--- src/rtl/quad_gate_test_sequencer_pkg.sv ---
// quad_gate_pkg: shared encodings, state enum and drive helper for the
// quad 2-input gate test sequencer and the benches that reuse it.
package quad_gate_pkg;

  localparam int NUM_GATES = 4;
  localparam int NUM_VEC   = 4;

  // Gate function encodings; anything at or above FN_RESERVED_MIN is unused.
  localparam logic [2:0] FN_AND          = 3'd0;
  localparam logic [2:0] FN_OR           = 3'd1;
  localparam logic [2:0] FN_NAND         = 3'd2;
  localparam logic [2:0] FN_NOR          = 3'd3;
  localparam logic [2:0] FN_XOR          = 3'd4;
  localparam logic [2:0] FN_RESERVED_MIN = 3'd5;

  typedef enum logic [1:0] {
    ST_IDLE   = 2'd0,
    ST_SETTLE = 2'd1,
    ST_CHECK  = 2'd2,
    ST_DONE   = 2'd3
  } state_t;

  // Drive one operand: only the active gate's lane carries the bit,
  // idle lanes are held at 0.
  function automatic logic [NUM_GATES-1:0] lane_drive(input logic [1:0] gate,
                                                      input logic       bit_val);
    return (4'b0001 << gate) & {NUM_GATES{bit_val}};
  endfunction

endpackage

--- src/rtl/quad_gate_test_sequencer_if.sv ---
// Interface bundling the sequencer's control/status and the DUT pin bus.
// Optional first-fail capture signals exist only when
// QUAD_GATE_SEQ_FIRST_FAIL_EN is defined.
interface quad_gate_test_sequencer_if;
  import quad_gate_pkg::*;

  logic                 start;
  logic [2:0]           func;
  logic [NUM_GATES-1:0] y_i;
  logic [NUM_GATES-1:0] a_o;
  logic [NUM_GATES-1:0] b_o;
  logic                 busy;
  logic                 done;
  logic                 pass;
  logic [NUM_GATES-1:0] fail_mask;
  logic [4:0]           err_cnt;
`ifdef QUAD_GATE_SEQ_FIRST_FAIL_EN
  logic                 first_fail_valid;
  logic [1:0]           first_fail_gate;
  logic [1:0]           first_fail_vec;
  logic [NUM_GATES-1:0] first_fail_y;

  modport master (
    input  start, func, y_i,
    output a_o, b_o, busy, done, pass, fail_mask, err_cnt,
           first_fail_valid, first_fail_gate, first_fail_vec, first_fail_y
  );
  modport slave (
    output start, func, y_i,
    input  a_o, b_o, busy, done, pass, fail_mask, err_cnt,
           first_fail_valid, first_fail_gate, first_fail_vec, first_fail_y
  );
`else
  modport master (
    input  start, func, y_i,
    output a_o, b_o, busy, done, pass, fail_mask, err_cnt
  );
  modport slave (
    output start, func, y_i,
    input  a_o, b_o, busy, done, pass, fail_mask, err_cnt
  );
`endif

endinterface

--- src/rtl/quad_gate_test_sequencer_gate_ref_fn.sv ---
// gate_ref_fn: combinational reference for the four lanes of a quad
// 2-input gate part; reserved encodings return 0.
module gate_ref_fn
  import quad_gate_pkg::*;
(
  input  logic [2:0]           func,
  input  logic [NUM_GATES-1:0] a,
  input  logic [NUM_GATES-1:0] b,
  output logic [NUM_GATES-1:0] y
);

  // Expected Y for every lane under the selected function
  always_comb begin
    y = 4'h0;
    case (func)
      FN_AND:  y = a & b;
      FN_OR:   y = a | b;
      FN_NAND: y = ~(a & b);
      FN_NOR:  y = ~(a | b);
      FN_XOR:  y = a ^ b;
      default: y = 4'h0;
    endcase
  end

endmodule

--- src/rtl/quad_gate_test_sequencer.sv ---
// quad_gate_test_sequencer: walks all four gates of a quad 2-input part
// through their truth tables, waits SETTLE_CYCLES+1 cycles per vector and
// checks every Y output (idle lanes must show f(0,0)).
// Optional macro QUAD_GATE_SEQ_FIRST_FAIL_EN adds first-mismatch capture.
module quad_gate_test_sequencer
  import quad_gate_pkg::*;
#(
  parameter int SETTLE_CYCLES = 2
) (
  input logic                        clk,
  input logic                        rst,
  quad_gate_test_sequencer_if.master bus
);

  localparam logic [7:0] SETTLE_LAST = 8'(SETTLE_CYCLES);
  localparam logic [3:0] LAST_IDX    = 4'(NUM_GATES * NUM_VEC - 1);

  state_t               state_r, state_s;
  logic [2:0]           func_r, func_s;
  logic [3:0]           idx_r, idx_s;      // {gate, vec}
  logic [7:0]           cnt_r, cnt_s;
  logic [NUM_GATES-1:0] a_r, a_s, b_r, b_s;
  logic                 busy_r, busy_s, done_r, done_s, pass_r, pass_s;
  logic [NUM_GATES-1:0] fail_mask_r, fail_mask_s;
  logic [4:0]           err_cnt_r, err_cnt_s;

  logic [NUM_GATES-1:0] exp_y_s, mismatch_s, fail_mask_upd_s;
  logic [4:0]           err_cnt_upd_s;
  logic [3:0]           idx_inc_s;
  logic                 accept_s;

  // a_r/b_r already hold zeros on idle lanes, so the reference sees f(0,0) there
  gate_ref_fn u_ref (.func(func_r), .a(a_r), .b(b_r), .y(exp_y_s));

  assign mismatch_s      = exp_y_s ^ bus.y_i;
  assign fail_mask_upd_s = fail_mask_r | mismatch_s;
  assign err_cnt_upd_s   = err_cnt_r + {4'd0, |mismatch_s};
  assign idx_inc_s       = idx_r + 4'd1;
  assign accept_s        = (state_r == ST_IDLE) && bus.start;

  // Next-state and next-output logic for the sequencer FSM
  always_comb begin
    state_s     = state_r;
    func_s      = func_r;
    idx_s       = idx_r;
    cnt_s       = cnt_r;
    a_s         = a_r;
    b_s         = b_r;
    busy_s      = busy_r;
    done_s      = 1'b0;
    pass_s      = pass_r;
    fail_mask_s = fail_mask_r;
    err_cnt_s   = err_cnt_r;
    case (state_r)
      ST_IDLE: begin
        if (bus.start) begin
          func_s      = bus.func;
          idx_s       = 4'd0;
          cnt_s       = 8'd0;
          pass_s      = 1'b0;
          err_cnt_s   = 5'd0;
          if (bus.func >= FN_RESERVED_MIN) begin
            fail_mask_s = 4'hF;
            done_s      = 1'b1;
            state_s     = ST_DONE;
          end else begin
            fail_mask_s = 4'h0;
            busy_s      = 1'b1;
            a_s         = lane_drive(2'd0, 1'b0);
            b_s         = lane_drive(2'd0, 1'b0);
            state_s     = ST_SETTLE;
          end
        end else begin
          state_s = ST_IDLE;
        end
      end
      ST_SETTLE: begin
        if (cnt_r == SETTLE_LAST) begin
          cnt_s   = 8'd0;
          state_s = ST_CHECK;
        end else begin
          cnt_s = cnt_r + 8'd1;
        end
      end
      ST_CHECK: begin
        fail_mask_s = fail_mask_upd_s;
        err_cnt_s   = err_cnt_upd_s;
        if (idx_r == LAST_IDX) begin
          busy_s  = 1'b0;
          done_s  = 1'b1;
          pass_s  = (err_cnt_upd_s == 5'd0);
          a_s     = 4'h0;
          b_s     = 4'h0;
          state_s = ST_DONE;
        end else begin
          idx_s   = idx_inc_s;
          a_s     = lane_drive(idx_inc_s[3:2], idx_inc_s[1]);
          b_s     = lane_drive(idx_inc_s[3:2], idx_inc_s[0]);
          state_s = ST_SETTLE;
        end
      end
      ST_DONE: state_s = ST_IDLE;
      default: state_s = ST_IDLE;
    endcase
  end

  // State and output registers; reset overrides everything
  always_ff @(posedge clk) begin
    if (rst) begin
      state_r     <= ST_IDLE;
      func_r      <= 3'd0;
      idx_r       <= 4'd0;
      cnt_r       <= 8'd0;
      a_r         <= 4'h0;
      b_r         <= 4'h0;
      busy_r      <= 1'b0;
      done_r      <= 1'b0;
      pass_r      <= 1'b0;
      fail_mask_r <= 4'h0;
      err_cnt_r   <= 5'd0;
    end else begin
      state_r     <= state_s;
      func_r      <= func_s;
      idx_r       <= idx_s;
      cnt_r       <= cnt_s;
      a_r         <= a_s;
      b_r         <= b_s;
      busy_r      <= busy_s;
      done_r      <= done_s;
      pass_r      <= pass_s;
      fail_mask_r <= fail_mask_s;
      err_cnt_r   <= err_cnt_s;
    end
  end

  assign bus.a_o       = a_r;
  assign bus.b_o       = b_r;
  assign bus.busy      = busy_r;
  assign bus.done      = done_r;
  assign bus.pass      = pass_r;
  assign bus.fail_mask = fail_mask_r;
  assign bus.err_cnt   = err_cnt_r;

`ifdef QUAD_GATE_SEQ_FIRST_FAIL_EN
  logic                 ff_valid_r, ff_valid_s;
  logic [1:0]           ff_gate_r, ff_gate_s, ff_vec_r, ff_vec_s;
  logic [NUM_GATES-1:0] ff_y_r, ff_y_s;

  // Capture gate, vector and raw Y of the first mismatching check of a run
  always_comb begin
    ff_valid_s = ff_valid_r;
    ff_gate_s  = ff_gate_r;
    ff_vec_s   = ff_vec_r;
    ff_y_s     = ff_y_r;
    if (accept_s) begin
      ff_valid_s = 1'b0;
      ff_gate_s  = 2'd0;
      ff_vec_s   = 2'd0;
      ff_y_s     = 4'h0;
    end else if ((state_r == ST_CHECK) && (|mismatch_s) && !ff_valid_r) begin
      ff_valid_s = 1'b1;
      ff_gate_s  = idx_r[3:2];
      ff_vec_s   = idx_r[1:0];
      ff_y_s     = bus.y_i;
    end else begin
      ff_valid_s = ff_valid_r;
    end
  end

  // First-fail capture registers
  always_ff @(posedge clk) begin
    if (rst) begin
      ff_valid_r <= 1'b0;
      ff_gate_r  <= 2'd0;
      ff_vec_r   <= 2'd0;
      ff_y_r     <= 4'h0;
    end else begin
      ff_valid_r <= ff_valid_s;
      ff_gate_r  <= ff_gate_s;
      ff_vec_r   <= ff_vec_s;
      ff_y_r     <= ff_y_s;
    end
  end

  assign bus.first_fail_valid = ff_valid_r;
  assign bus.first_fail_gate  = ff_gate_r;
  assign bus.first_fail_vec   = ff_vec_r;
  assign bus.first_fail_y     = ff_y_r;
`endif

endmodule

--- src/flat_wrapper.sv ---
// flat-port wrapper written by rule: the top's interface ports become plain ports
module quad_gate_test_sequencer_flat import quad_gate_pkg::*;
#(
  parameter int SETTLE_CYCLES = 2
)
  (clk, rst, bus_start, bus_func, bus_y_i, bus_a_o, bus_b_o, bus_busy, bus_done, bus_pass, bus_fail_mask, bus_err_cnt);
  quad_gate_test_sequencer_if bus_i ();
  input logic clk;
  input logic rst;
  input wire logic [$bits(bus_i.start)-1:0] bus_start;
  input wire logic [$bits(bus_i.func)-1:0] bus_func;
  input wire logic [$bits(bus_i.y_i)-1:0] bus_y_i;
  output wire logic [$bits(bus_i.a_o)-1:0] bus_a_o;
  output wire logic [$bits(bus_i.b_o)-1:0] bus_b_o;
  output wire logic [$bits(bus_i.busy)-1:0] bus_busy;
  output wire logic [$bits(bus_i.done)-1:0] bus_done;
  output wire logic [$bits(bus_i.pass)-1:0] bus_pass;
  output wire logic [$bits(bus_i.fail_mask)-1:0] bus_fail_mask;
  output wire logic [$bits(bus_i.err_cnt)-1:0] bus_err_cnt;
  assign bus_i.start = bus_start;
  assign bus_i.func = bus_func;
  assign bus_i.y_i = bus_y_i;
  assign bus_a_o = bus_i.a_o;
  assign bus_b_o = bus_i.b_o;
  assign bus_busy = bus_i.busy;
  assign bus_done = bus_i.done;
  assign bus_pass = bus_i.pass;
  assign bus_fail_mask = bus_i.fail_mask;
  assign bus_err_cnt = bus_i.err_cnt;
  quad_gate_test_sequencer #(.SETTLE_CYCLES(SETTLE_CYCLES)) u_core (.clk(clk), .rst(rst), .bus(bus_i));
endmodule
--- config.mk ---
export PLATFORM = asap7
export DESIGN_NAME = quad_gate_test_sequencer_flat
export DESIGN_NICKNAME = d
export VERILOG_FILES = /design/src/rtl/quad_gate_test_sequencer_pkg.sv /design/src/rtl/quad_gate_test_sequencer_if.sv /design/src/rtl/quad_gate_test_sequencer_gate_ref_fn.sv /design/src/rtl/quad_gate_test_sequencer.sv /design/src/flat_wrapper.sv
export SDC_FILE = /design/constraint.sdc
export NUM_CORES = 1
export LEC_CHECK = 0
export BUFFER_PORTS_ARGS = -buffer_cell BUFx2_ASAP7_75t_R
export CAP_MARGIN = 20
export CORE_MARGIN = 0.5
export CORE_UTILIZATION = 30
export CORNER = BC
export CTS_BUF_LIST = BUFx4_ASAP7_75t_R
export DETAILED_ROUTE_END_ITERATION = 10
export PLACE_DENSITY_LB_ADDON = 0.3
export SLEW_MARGIN = 20
export SYNTH_ARGS = -nofsm -noshare
export SYNTH_HDL_FRONTEND = slang
export SYNTH_SLANG_ARGS = --single-unit
--- constraint.sdc ---
# times in ps, capacitances in fF
create_clock -name clk -period 200 [get_ports clk]
set_input_delay 20 -clock clk [delete_from_list [all_inputs] [get_ports clk]]
set_output_delay 20 -clock clk [all_outputs]
set_load 0.5 [all_outputs]
## Word-level counts from Yosys, hierarchy flattened

Index checks and enable logic that the tools add are counted.

- Flip-flop bits (word level): 37
- Output and inout bits: 20
- Bits of input ports: 10

- Add/sub/neg operators: 3
- Muxes and demuxes: 34
- Shift operators: 1
- Bitwise logic cells: 9
- Eq/ne operators: 14
- Reductions and logical operators: 13
- Magnitude comparators: 1

Operator list:

| operator | count |
|---|---|
| 2-to-1 mux 4 bit | 8 |
| case mux 4 bit (2 select lines) | 4 |
| case mux 4 bit (5 select lines) | 1 |
| 2-to-1 mux 8 bit | 2 |
| case mux 8 bit (2 select lines) | 1 |
| AND 4 bit | 3 |
| case mux 5 bit (2 select lines) | 1 |
| AND reduction 3 bit | 3 |
| adder 8 x 1 -> 8 bit (second input constant) | 1 |
| == test 8 x 2 -> 1 bit (second input constant) | 1 |
| 2-to-1 mux 1 bit | 8 |
| 2-to-1 mux 2 bit | 4 |
| inverter 4 bit | 2 |
| bitwise OR 4 bit | 2 |
| case mux 2 bit (4 select lines) | 1 |
| XOR 4 bit | 2 |
| == test 3 x 2 -> 1 bit (second input constant) | 2 |
| inequality test 2 bit (second input constant) | 3 |
| case mux 1 bit (2 select lines) | 3 |
| AND reduction 2 bit | 3 |
| adder 5 x 1 -> 5 bit | 1 |
| zero test 5 bit | 1 |
| 2-to-1 mux 5 bit | 1 |
| adder 4 x 1 -> 4 bit (second input constant) | 1 |
| 13 further kinds | 16 |

## Longest topological paths before layout

Gate-level depths: netlist of run 1.

- Word-level depth: 9
- Gate-level depth with buffers: 8

## Cells and area by module

Synthesis of run 1 repeated with hierarchy kept, for this count alone.

- Cell total of the unflattened synthesis: 245
- Area, all modules: 31.172 µm²

Modules (own cells, without submodules):

| module | instances | cells each | area an instance (µm²) | sequential area each (µm²) |
|---|---|---|---|---|
| quad_gate_test_sequencer | 1 | 221 | 27.862 | 10.789 |
| gate_ref_fn | 1 | 24 | 3.310 | 0.000 |

## Worst setup path before layout of run 1

Ideal clock, no wire load.

- Path type: register -> register
- Start: register u_core.a_r[0] (netlist: u_core.bus.a_o[0])
- End: register u_core.err_cnt_r[3] (netlist: u_core.bus.err_cnt[3])
- Data arrival time: 202.6 ps
- Path slack: -17.8 ps
- Path buffers: 0
- Data required time: 184.9 ps
- Clock period less this slack: 217.8 ps
- Stages on the path, launching flop included: 8
- Cell sequence: DFFHQNx1 XOR2x2 AO21x1 AO32x1 OA22x2 AND3x2 OA211x2 OA31x2

- Cells in the longest elaborated chain, start to end: 7
- Elaborated cells between the ends (all ways): 10

Ends and longest elaborated chain:

| what | RTL line | text |
|---|---|---|
| start, declared | quad_gate_test_sequencer.sv:22 | `logic [NUM_GATES-1:0] a_r, a_s, b_r, b_s;` |
| start signal, assigned | quad_gate_test_sequencer.sv:126 | `a_r <= a_s;` |
| bitwise OR 4 bit or AND 4 bit (tied branches) | n/a |  |
| inverter 4 bit (on tied branches) | quad_gate_test_sequencer_gate_ref_fn.sv:19, quad_gate_test_sequencer_gate_ref_fn.sv:18 |  |
| case mux 4 bit (5 select lines) * | quad_gate_test_sequencer_gate_ref_fn.sv:15 | `case (func)` |
| XOR 4 bit * | quad_gate_test_sequencer.sv:35 | `assign mismatch_s = exp_y_s ^ bus.y_i;` |
| OR reduction 4 bit * | quad_gate_test_sequencer.sv:37 | `assign err_cnt_upd_s = err_cnt_r + {4'd0, \|mismatch_s};` |
| adder 5 x 1 -> 5 bit * | quad_gate_test_sequencer.sv:37 |  |
| case mux 5 bit (2 select lines) * | quad_gate_test_sequencer.sv:54 | `case (state_r)` |
| end signal, assigned | quad_gate_test_sequencer.sv:132 | `err_cnt_r <= err_cnt_s;` |
| end, declared | quad_gate_test_sequencer.sv:25 | `logic [4:0] err_cnt_r, err_cnt_s;` |

Every way passes the cells marked *; elsewhere a longest branch is shown, timed or not.
A chain may end at the register's enable or synchronous reset.

## Worst setup path in the final report of run 1

- Start: register u_core.func_r[0]
- End: register u_core.err_cnt_r[2] (netlist: u_core.bus.err_cnt[2])

- Cells in the longest elaborated chain, start to end: 6
- Elaborated cells between the ends (all ways): 10

Ends and longest elaborated chain:

| what | RTL line | text |
|---|---|---|
| start, declared | quad_gate_test_sequencer.sv:19 | `logic [2:0] func_r, func_s;` |
| start signal, assigned | quad_gate_test_sequencer.sv:123 | `func_r <= func_s;` |
| == test 3 bit, or another cell as far along | quad_gate_test_sequencer_gate_ref_fn.sv:15 |  |
| case mux 4 bit (5 select lines) * | quad_gate_test_sequencer_gate_ref_fn.sv:15 |  |
| XOR 4 bit * | quad_gate_test_sequencer.sv:35 |  |
| OR reduction 4 bit * | quad_gate_test_sequencer.sv:37 |  |
| adder 5 x 1 -> 5 bit * | quad_gate_test_sequencer.sv:37 |  |
| case mux 5 bit (2 select lines) * | quad_gate_test_sequencer.sv:54 |  |

Marked as above.

==> results.json, run 1 <==
{
  "ys_warn_count": 1,
  "cp.arrival_ps": 249,
  "crit_start": "u_core.func_r[0]",
  "fmax_mhz": 4540,
  "hp-start": "rst",
  "drt_first_pass_iters": 4,
  "cts_tree": "built",
  "pwr_density_cell_nw_per_um2": 16800,
  "design_area_um2": 39.1,
  "drtAntennaViolNets": 0,
  "r2r_setup_slack_ps": -20,
  "die_h_um": 11.3,
  "postSynth.asyncResetShare": 0,
  "fin_skew_ps": 2.49,
  "synthesis.nets": 270,
  "synth_area_per_cell_um2": 0.123,
  "rr_startpoint": "u_core.func_r[0]",
  "slew_headroom": 0.827,
  "slew_viol_final": 0,
  "dieArea_um2": 129,
  "io_pins": 30,
  "wl_per_cell_um": 1.57,
  "gp_congestion": 0.540,
  "maxCapViolations": 0,
  "end_kind": "flip-flop",
  "cts_made_buffers": 5,
  "die_w_um": 11.3,
  "finalSetupViolations": 6,
  "failed_checks": "negative hold slack, negative setup slack",
  "path_clk_slew_ps": 18,
  "cts_root_buffer": "BUFx4",
  "first_global_vias": 2305,
  "hpwl_um": 485,
  "layout.nets": 328,
  "period_share": 1.10,
  "placed_area_um2": 37.9,
  "track_usage": 0.0628,
  "start_util": 0.305,
  "synth_seq_cells": 37,
  "diodes": 0,
  "ys_seq_area_frac": 0.336,
  "clk_latency_ps": 42,
  "fin_ws_ps": -20.4,
  "rsz0062_at_grt": "yes",
  "finalCriticalPeriod_ps": 220,
  "holdCritPathClass": "input port to flip-flop",
  "drt_iter0_drc": 49,
  "rows": 38,
  "grt_pass1_wl_um": 1030,
  "syn_area_um2": 32.1,
  "netlist_instances": 260,
  "drive_above_1_share": 0.423,
  "vias": 2456,
  "layout_commonest_cell": "DFFHQNx1",
  "synthFlopType": "DFFHQNx1",
  "worstSetupStartpointType": "flip-flop",
  "timing.hold.ws_ps": -0.487,
  "cts_buffer_depth": 2,
  "area_growth_syn_to_layout_pct": 21.9,
  "grt_max_degree": 13,
  "core_um2": 105,
  "overflow": 0,
  "power.leakage_uw": 0.0256,
  "outcome": "complete, but fails checks",
  "mostFrequentLayoutCells": "36 x DFFHQNx1, 35 x INVx1, 33 x BUFx3, 30 x BUFx2, 18 x AO21x1",
  "critical_path_class": "flip-flop to flip-flop",
  "hold_viol_final": 1,
  "worst_slew_pin_slew_ps": 55.2,
  "clkSinkCount": 37,
  "via_per_inst": 6.22,
  "crit_required_ps": 229,
  "crit_fanout": 7,
  "ir_drop_uv": 5720,
  "port-buffer-count": 29,
  "drc": 0,
  "totalNegativeSetupSlack_ps": -88.3,
  "h-tree-depth": 2,
  "finalPower_uw": 659,
  "wl_um": 622,
  "yosysUniqueCellTypes": 35
}
-- cells in the mapped netlist, drive strengths merged (6+ instances only) --
library cell	instances	area [um^2]
DFFHQN	37	10.8
AND2	13	1.14
AOI21	13	1.52
OAI22	6	0.875
NAND2	17	1.49
AND3	7	0.627
OA211	8	0.933
INV	37	1.66
OA21	16	1.63
AND4	6	0.627
OR3	16	1.40
NOR2	12	1.05
BUF	13	1.09
AO21	18	1.57
-- kinds of logic after synthesis --
family	share of synthesized area
xor+xnor	0.0350
simple gates	0.233
flops	0.336
fa+ha+maj	0.0164
buf+inv	0.0859
compound gates	0.294
-- critical path, stage by stage (launching register included) --
cell	delay, ps
DFFHQNx2	55
MAJx2	30
AOI21x1	11
AOI221x1	15
OA22x2	29
AND3x2	19
BUFx3	16
OR3x1	20
AOI221x1	12
-- flip-flops by register name, indices dropped and copies added (netlist names) --
register / count
u_core.idx_r: 4
u_core.bus.fail_mask: 4
u_core.bus.a_o: 4
u_core.bus.pass: 1
u_core.cnt_r: 8
u_core.bus.done: 1
u_core.bus.err_cnt: 5
u_core.func_r: 3
u_core.bus.b_o: 4
u_core.state_r: 2
u_core.bus.busy: 1
-- path summary, 6_finish.rpt --
kind / to / cells after the start
setup / recovery: u_core.bus.err_cnt[2] / 8
hold / removal: u_core.idx_r[2] / 2
setup reg to reg: u_core.bus.err_cnt[2] / 8
hold reg to reg: u_core.bus.fail_mask[3] / 1
-- what timing repair did --
| action | in CTS | in global routing |
|---|---|---|
| setup buffers | 5 | 0 |
| resized for setup | 1 | 0 |
| pin swaps | 9 | 0 |
| endpoints found under the setup margin | 6 | 6 |
| hold endpoints to repair | 1 | 0 |
| hold buffers | 1 | 0 |
-- layer usage --
metal | track usage | up-vias | wire [um]
M2 | 0.146 | 1307 | 261
M1 | - | 1017 | -
M3 | 0.129 | 112 | 309
M5 | 0.0110 | 0 | 9
M6 | 0 | 0 | 0
M4 | 0.0177 | 20 | 42
M7 | 0 | - | 0
-- final cells by class --
class	count	area (um^2)
repair buffers	64	5.22
fillers	535	66.1
clock inverters	3	0.175
flip-flops and latches	37	10.8
clock buffers	5	0.510
well taps	76	2.22
inverters	37	1.66
multi-input cells	173	18.5
-- through the flow --
step / utilization / cells / setup WS (ps) / hold slack (ps)
finish: 0.372 / 395 / -20.4 / -0.487
global route: 0.372 / 395 / -26.1 / 0.138
CTS: 0.372 / 395 / -18.7 / 0.441
detailed placement: 0.360 / 381 / -30.8 / 36.3
global placement: 0.360 / 381 / -28.6 / 36.3
floorplan: - / 260 / -15.7 / 31.1
-- power by group --
part	internal, uW	total, uW	switching (uW)
sequential	298	309	11.0
clock	64.9	163	98.4
combinational	90.9	187	96.0
No activity file was read; power rests on OpenSTA's default activity.
==> run 2: changes to the inputs <==
--- a/config.mk
+++ b/config.mk
@@ -17,3 +17,4 @@
 export SYNTH_ARGS = -nofsm -noshare
 export SYNTH_HDL_FRONTEND = slang
 export SYNTH_SLANG_ARGS = --single-unit
+export TNS_END_PERCENT = 30
==> run 2 against run 1 <==
Against the previous run:
- the run ends with negative setup slack unresolved
- combinational power fell by 2%
- final cell count fell by 0.25%
- largest cell class unchanged
- cell area barely moved
- die area did not move
==> results.json, run 2 (synthesis results as in run 1) <==
{
  "outcome": "complete, but fails checks",
  "failed_checks": "negative setup slack",
  "slew_headroom": 0.825,
  "clkSinkCount": 37,
  "crit_required_ps": 230,
  "die_w_um": 11.3,
  "crit_slowest_cell": "DFFHQNx1",
  "dieArea_um2": 129,
  "cts_tree": "built",
  "finalPower_uw": 660,
  "diodes": 0,
  "hold_viol_final": 0,
  "postLayoutCoreUtil": 0.371,
  "vias": 2486,
  "power.leakage_uw": 0.0256,
  "cts_made_buffers": 5,
  "clkPwrFrac": 0.259,
  "layout_commonest_cell": "DFFHQNx1",
  "die_h_um": 11.3,
  "critical_path_class": "flip-flop to flip-flop",
  "cts_root_buffer": "BUFx4",
  "hpwl_um": 484,
  "clk_latency_ps": 42,
  "io_pins": 30,
  "pwr_density_cell_nw_per_um2": 16900,
  "timing.hold.ws_ps": 4.54,
  "dp.cells": 383,
  "drt_iter0_drc": 53,
  "largest_register": "u_core.cnt_r",
  "largest_register_ff_count": 8,
  "worstSetupStartpointType": "flip-flop",
  "grt_max_degree": 14,
  "fin_skew_ps": 2.41,
  "wl_um": 620,
  "cts_buffer_depth": 2,
  "grt_pass1_wl_um": 1010,
  "slew_viol_final": 0,
  "port-buffer-count": 29,
  "track_usage": 0.0625,
  "h-tree-depth": 2,
  "period_share": 1.09,
  "cp.arrival_ps": 249,
  "regArea_um2": 10.8,
  "overflow": 0,
  "intPower_uw": 451,
  "area_growth_syn_to_layout_pct": 21.9,
  "crit_fanout": 8,
  "dp_slack_ps": -17.9,
  "sw_frac_of_total": 0.317,
  "slowest_delay_ps": 40,
  "crit_buf_inv": 2,
  "p_switching_uw": 209,
  "via_per_inst": 6.31,
  "p_seq_frac": 0.465,
  "first_global_vias": 2264,
  "p_comb_frac": 0.277,
  "final_cells": 394,
  "ctsResizeCount": 0,
  "drc": 0,
  "multi_input_area_um2": 18.5,
  "core_um2": 105,
  "mostFrequentLayoutCells": "37 x DFFHQNx1, 35 x INVx1, 32 x BUFx2, 29 x BUFx3, 18 x AO21x1",
  "wl_per_cell_um": 1.57,
  "gp_congestion": 0.537,
  "drive_above_1_share": 0.418,
  "holdCritPathClass": "input port to flip-flop",
  "rsz0062_at_grt": "yes",
  "drt_first_pass_iters": 3,
  "drtAntennaViolNets": 0,
  "rows": 38,
  "finalCriticalPeriod_ps": 219,
  "fill_cells": 554,
  "crit_chain": "BUFx6f > MAJx2 > NAND2x1 > AO32x1 > XNOR2x2 > AND3x2 > BUFx3 > OR3x1 > AOI221x1",
  "finalSetupViolations": 6,
  "end_kind": "flip-flop",
  "fmax_mhz": 4570,
  "path_clk_slew_ps": 19,
  "ir_drop_uv": 4610,
  "start_util": 0.305,
  "fin_ws_ps": -18.8,
  "worst_slew_pin_slew_ps": 55.9,
  "layout.nets": 327,
  "path_delay_family": "simple AND/OR/NAND/NOR gates",
  "maxCapViolations": 0
}
==> run 2: changes by cell type in the layout (fill, tap and decap cells not counted) <==
cell      change
BUFx3         -4
INVx2         -2
INVx4         +1
INVx3         +1
BUFx6f        +1
BUFx2         +2
DFFHQNx1      +1
DFFHQNx2      -1
==> run 2: metal layers <==
| layer | GRT usage | routed length (um) | up-vias |
|---|---|---|---|
| M2 | 0.148 | 266 | 1356 |
| M5 | 0.0143 | 10 | 0 |
| M7 | 0 | 0 | - |
| M6 | 0 | 0 | 0 |
| M3 | 0.123 | 295 | 98 |
| M1 | - | - | 1015 |
| M4 | 0.0193 | 47 | 17 |
==> run 2: cell type report <==
type	instances	area share
clock buffers	5	0.0130
repair buffers	63	0.132
flip-flops and latches	37	0.276
well taps	76	0.0567
clock inverters	3	0.00559
inverters	37	0.0425
multi-input cells	173	0.474
==> run 2: per-stage QoR <==
stage	TNS [ps]	area, um^2
after global routing	-114	39.1
after CTS	-82.2	39.1
after global placement	-87.6	38.2
after detailed placement	-85.4	38.2
after floorplan	-54.1	32.1
final	-85.5	39.1
==> run 2: power groups by stage <==
stage / logic (uW) / clock network (uW) / registers, uW
after floorplan: 141 / 0 / 317
after global placement: 181 / 0 / 317
after detailed placement: 182 / 0 / 317
after global routing: 192 / 183 / 307
after CTS: 183 / 175 / 307
final: 183 / 171 / 307
==> run 2: what timing repair did <==
action | CTS | global route
setup buffers | 0 | 0
setup endpoints to repair | 6 | 6
hold buffers | 3 | 0
endpoints found under the hold margin | 7 | 0
pin swaps | 2 | 0
==> run 2: final timing paths <==
path | from | end | slack, ps | cells past startpoint
max | u_core.func_r[0] | u_core.bus.err_cnt[2] | -19 | 9
min | rst | u_core.idx_r[2] | 5 | 3
max reg2reg | u_core.func_r[0] | u_core.bus.err_cnt[2] | -19 | 9
min reg2reg | u_core.bus.fail_mask[3] | u_core.bus.fail_mask[3] | 37 | 1
==> run 2: tightest hold or removal path: stages <==
cell and delay [ps]:
BUFx2 10, BUFx2 19, AOI21x1 8
==> run 3: changes to the inputs <==
--- a/config.mk
+++ b/config.mk
@@ -13,6 +13,7 @@
 export CTS_BUF_LIST = BUFx4_ASAP7_75t_R
 export DETAILED_ROUTE_END_ITERATION = 10
 export PLACE_DENSITY_LB_ADDON = 0.3
+export SETUP_SLACK_MARGIN = 30.0
 export SLEW_MARGIN = 20
 export SYNTH_ARGS = -nofsm -noshare
 export SYNTH_HDL_FRONTEND = slang
==> run 3 against run 2 <==
Against the previous run:
- total power shrank 1.4%
- sequential cell count is the same
- sequential share of layout area grew 0.12 points
- worst hold slack gained 4.0 ps
- the run still ends with negative setup slack unresolved
- worst setup slack gained 0.49 ps
- fmax grew 0.23%
==> results.json, run 3 (synthesis results as in run 1) <==
{
  "cts_tree": "built",
  "first_global_vias": 2268,
  "finalPower_uw": 651,
  "h-tree-depth": 2,
  "overflow": 0,
  "hold_viol_final": 0,
  "drc": 0,
  "p_comb_frac": 0.277,
  "dieArea_um2": 129,
  "crit_slowest_cell": "DFFHQNx1",
  "dp.cells": 379,
  "track_usage": 0.0614,
  "drt_first_pass_iters": 2,
  "largest_register_ff_count": 8,
  "slowest_delay_ps": 48,
  "crit_buf_inv": 1,
  "rr_startpoint": "u_core.bus.a_o[1]",
  "port-buffer-count": 29,
  "crit_start": "u_core.bus.a_o[1]",
  "drive_above_1_share": 0.417,
  "hpwl_um": 482,
  "ir_drop_uv": 5460,
  "cp.arrival_ps": 248,
  "drt_iter0_drc": 21,
  "gp_congestion": 0.532,
  "failed_checks": "negative setup slack",
  "fin_ws_ps": -18.3,
  "wl_per_cell_um": 1.58,
  "cts_root_buffer": "BUFx4",
  "largest_register": "u_core.cnt_r",
  "slew_headroom": 0.833,
  "holdCritPathClass": "input port to flip-flop",
  "power.leakage_uw": 0.0255,
  "cts_buffer_depth": 2,
  "path_clk_slew_ps": 17,
  "drtAntennaViolNets": 0,
  "cts_setup_buffers": 0,
  "end_kind": "flip-flop",
  "slew_viol_final": 0,
  "fmax_mhz": 4580,
  "totalNegativeSetupSlack_ps": -86.3,
  "intPower_uw": 455,
  "sw_frac_of_total": 0.301,
  "core_um2": 105,
  "die_h_um": 11.3,
  "hp-start": "rst",
  "layout.nets": 324,
  "p_switching_uw": 196,
  "mostFrequentLayoutCells": "37 x DFFHQNx1, 35 x INVx1, 33 x BUFx2, 25 x BUFx3, 18 x AO21x1",
  "finalCriticalPeriod_ps": 218,
  "start_util": 0.305,
  "pwr_density_cell_nw_per_um2": 16700,
  "area_growth_syn_to_layout_pct": 21.3,
  "path_depth": 8,
  "rows": 38,
  "clk_latency_ps": 42,
  "period_share": 1.09,
  "final_cells": 390,
  "io_pins": 30,
  "finalSetupViolations": 6,
  "diodes": 0,
  "reg2reg_to": "u_core.bus.err_cnt[2]",
  "cts_made_buffers": 5,
  "crit_chain": "XOR2x2 > AO21x1 > AO32x1 > OA22x2 > AND3x2 > BUFx3 > OR3x1 > AOI221x1",
  "via_per_inst": 6.28,
  "worstSetupStartpointType": "flip-flop",
  "wl_um": 616,
  "fin_skew_ps": 2.26,
  "path_delay_family": "compound AO/OA/AOI/OAI gates",
  "layout_commonest_cell": "DFFHQNx1",
  "grt_pass1_wl_um": 999,
  "rsz0062_at_grt": "yes",
  "crit_fanout": 4,
  "clkSinkCount": 37,
  "critical_path_class": "flip-flop to flip-flop",
  "maxCapViolations": 0,
  "vias": 2448,
  "outcome": "complete, but fails checks",
  "die_w_um": 11.3,
  "clkPwrFrac": 0.251,
  "grt_max_degree": 13,
  "crit_required_ps": 230,
  "worst_slew_pin_slew_ps": 53.3,
  "r2r_setup_slack_ps": -18,
  "p_seq_frac": 0.471,
  "reg2reg_depth": 8,
  "critPathCapture": "u_core.bus.err_cnt[2]",
  "postLayoutCoreUtil": 0.370
}
## run 3: cell count changes in the layout (fill, tap and decap cells not counted)
cell / previous run / this run
BUFx2: 32 / 33
BUFx3: 29 / 25
BUFx4: 5 / 6
INVx3: 2 / 1
INVx4: 1 / 0
NAND2x1: 17 / 16
NAND2x2: 0 / 1
OR2x2: 4 / 3
OR2x6: 0 / 1
OR3x1: 16 / 15
OR3x2: 0 / 1
## run 3: layout make-up
type,count,area (um^2)
Fill cell,527,66.3
Sequential cell,37,10.8
Inverter,37,1.66
Timing Repair Buffer,60,4.88
Multi-Input combinational cell,173,18.7
Clock buffer,6,0.612
Clock inverter,1,0.0583
Tap cell,76,2.22
## run 3: worst register-to-register path, stage delays in order (launching register included)
cell	delay, ps
DFFHQNx1	48
XOR2x2	23
AO21x1	17
AO32x1	26
OA22x2	25
AND3x2	19
BUFx3	16
OR3x1	20
AOI221x1	12
## run 3: metal layers
layer  global-route usage  wire (um)  vias up
M1                      -          -     1008
M2                  0.141        263     1319
M3                  0.125        300       99
M4                 0.0183         43       22
M5                 0.0140          9        0
M6                      0          0        0
M7                      0          0        -
## run 3: per-stage QoR
stage | hold WS, ps | setup WS, ps | cell area, um^2
after detailed placement | 37.1 | -20.5 | 37.8
after global placement | 37.2 | -17.5 | 37.8
after floorplan | 31.1 | -15.7 | 32.1
after CTS | 8.52 | -17.7 | 38.8
after global routing | 8.42 | -26.9 | 38.9
final | 8.54 | -18.3 | 38.9
## run 3: how the worst min path moves through the flow
stage	cells past startpoint	slack [ps]	endpoint
3_3_place_gp	1	37	u_core.bus.fail_mask[3]
4_1_cts	3	9	u_core.cnt_r[7]
3_5_place_dp	1	37	u_core.bus.fail_mask[3]
6_report	3	9	u_core.cnt_r[7]
2_1_floorplan	1	31	u_core.func_r[0]
5_1_grt	3	8	u_core.cnt_r[7]
## run 3: repair_timing
item	CTS	global route
setup endpoints to repair	12	14
hold buffers	4	0
pin swaps	21	16
resized for setup	0	3
endpoints found under the hold margin	6	0
## run 3: power groups by stage
| stage | Clock, uW | Sequential [uW] | Combinational, uW |
|---|---|---|---|
| 3_5_place_dp | 0 | 317 | 178 |
| 4_1_cts | 169 | 307 | 180 |
| 3_3_place_gp | 0 | 317 | 178 |
| 6_report | 164 | 307 | 180 |
| 2_1_floorplan | 0 | 317 | 141 |
| 5_1_grt | 176 | 307 | 189 |
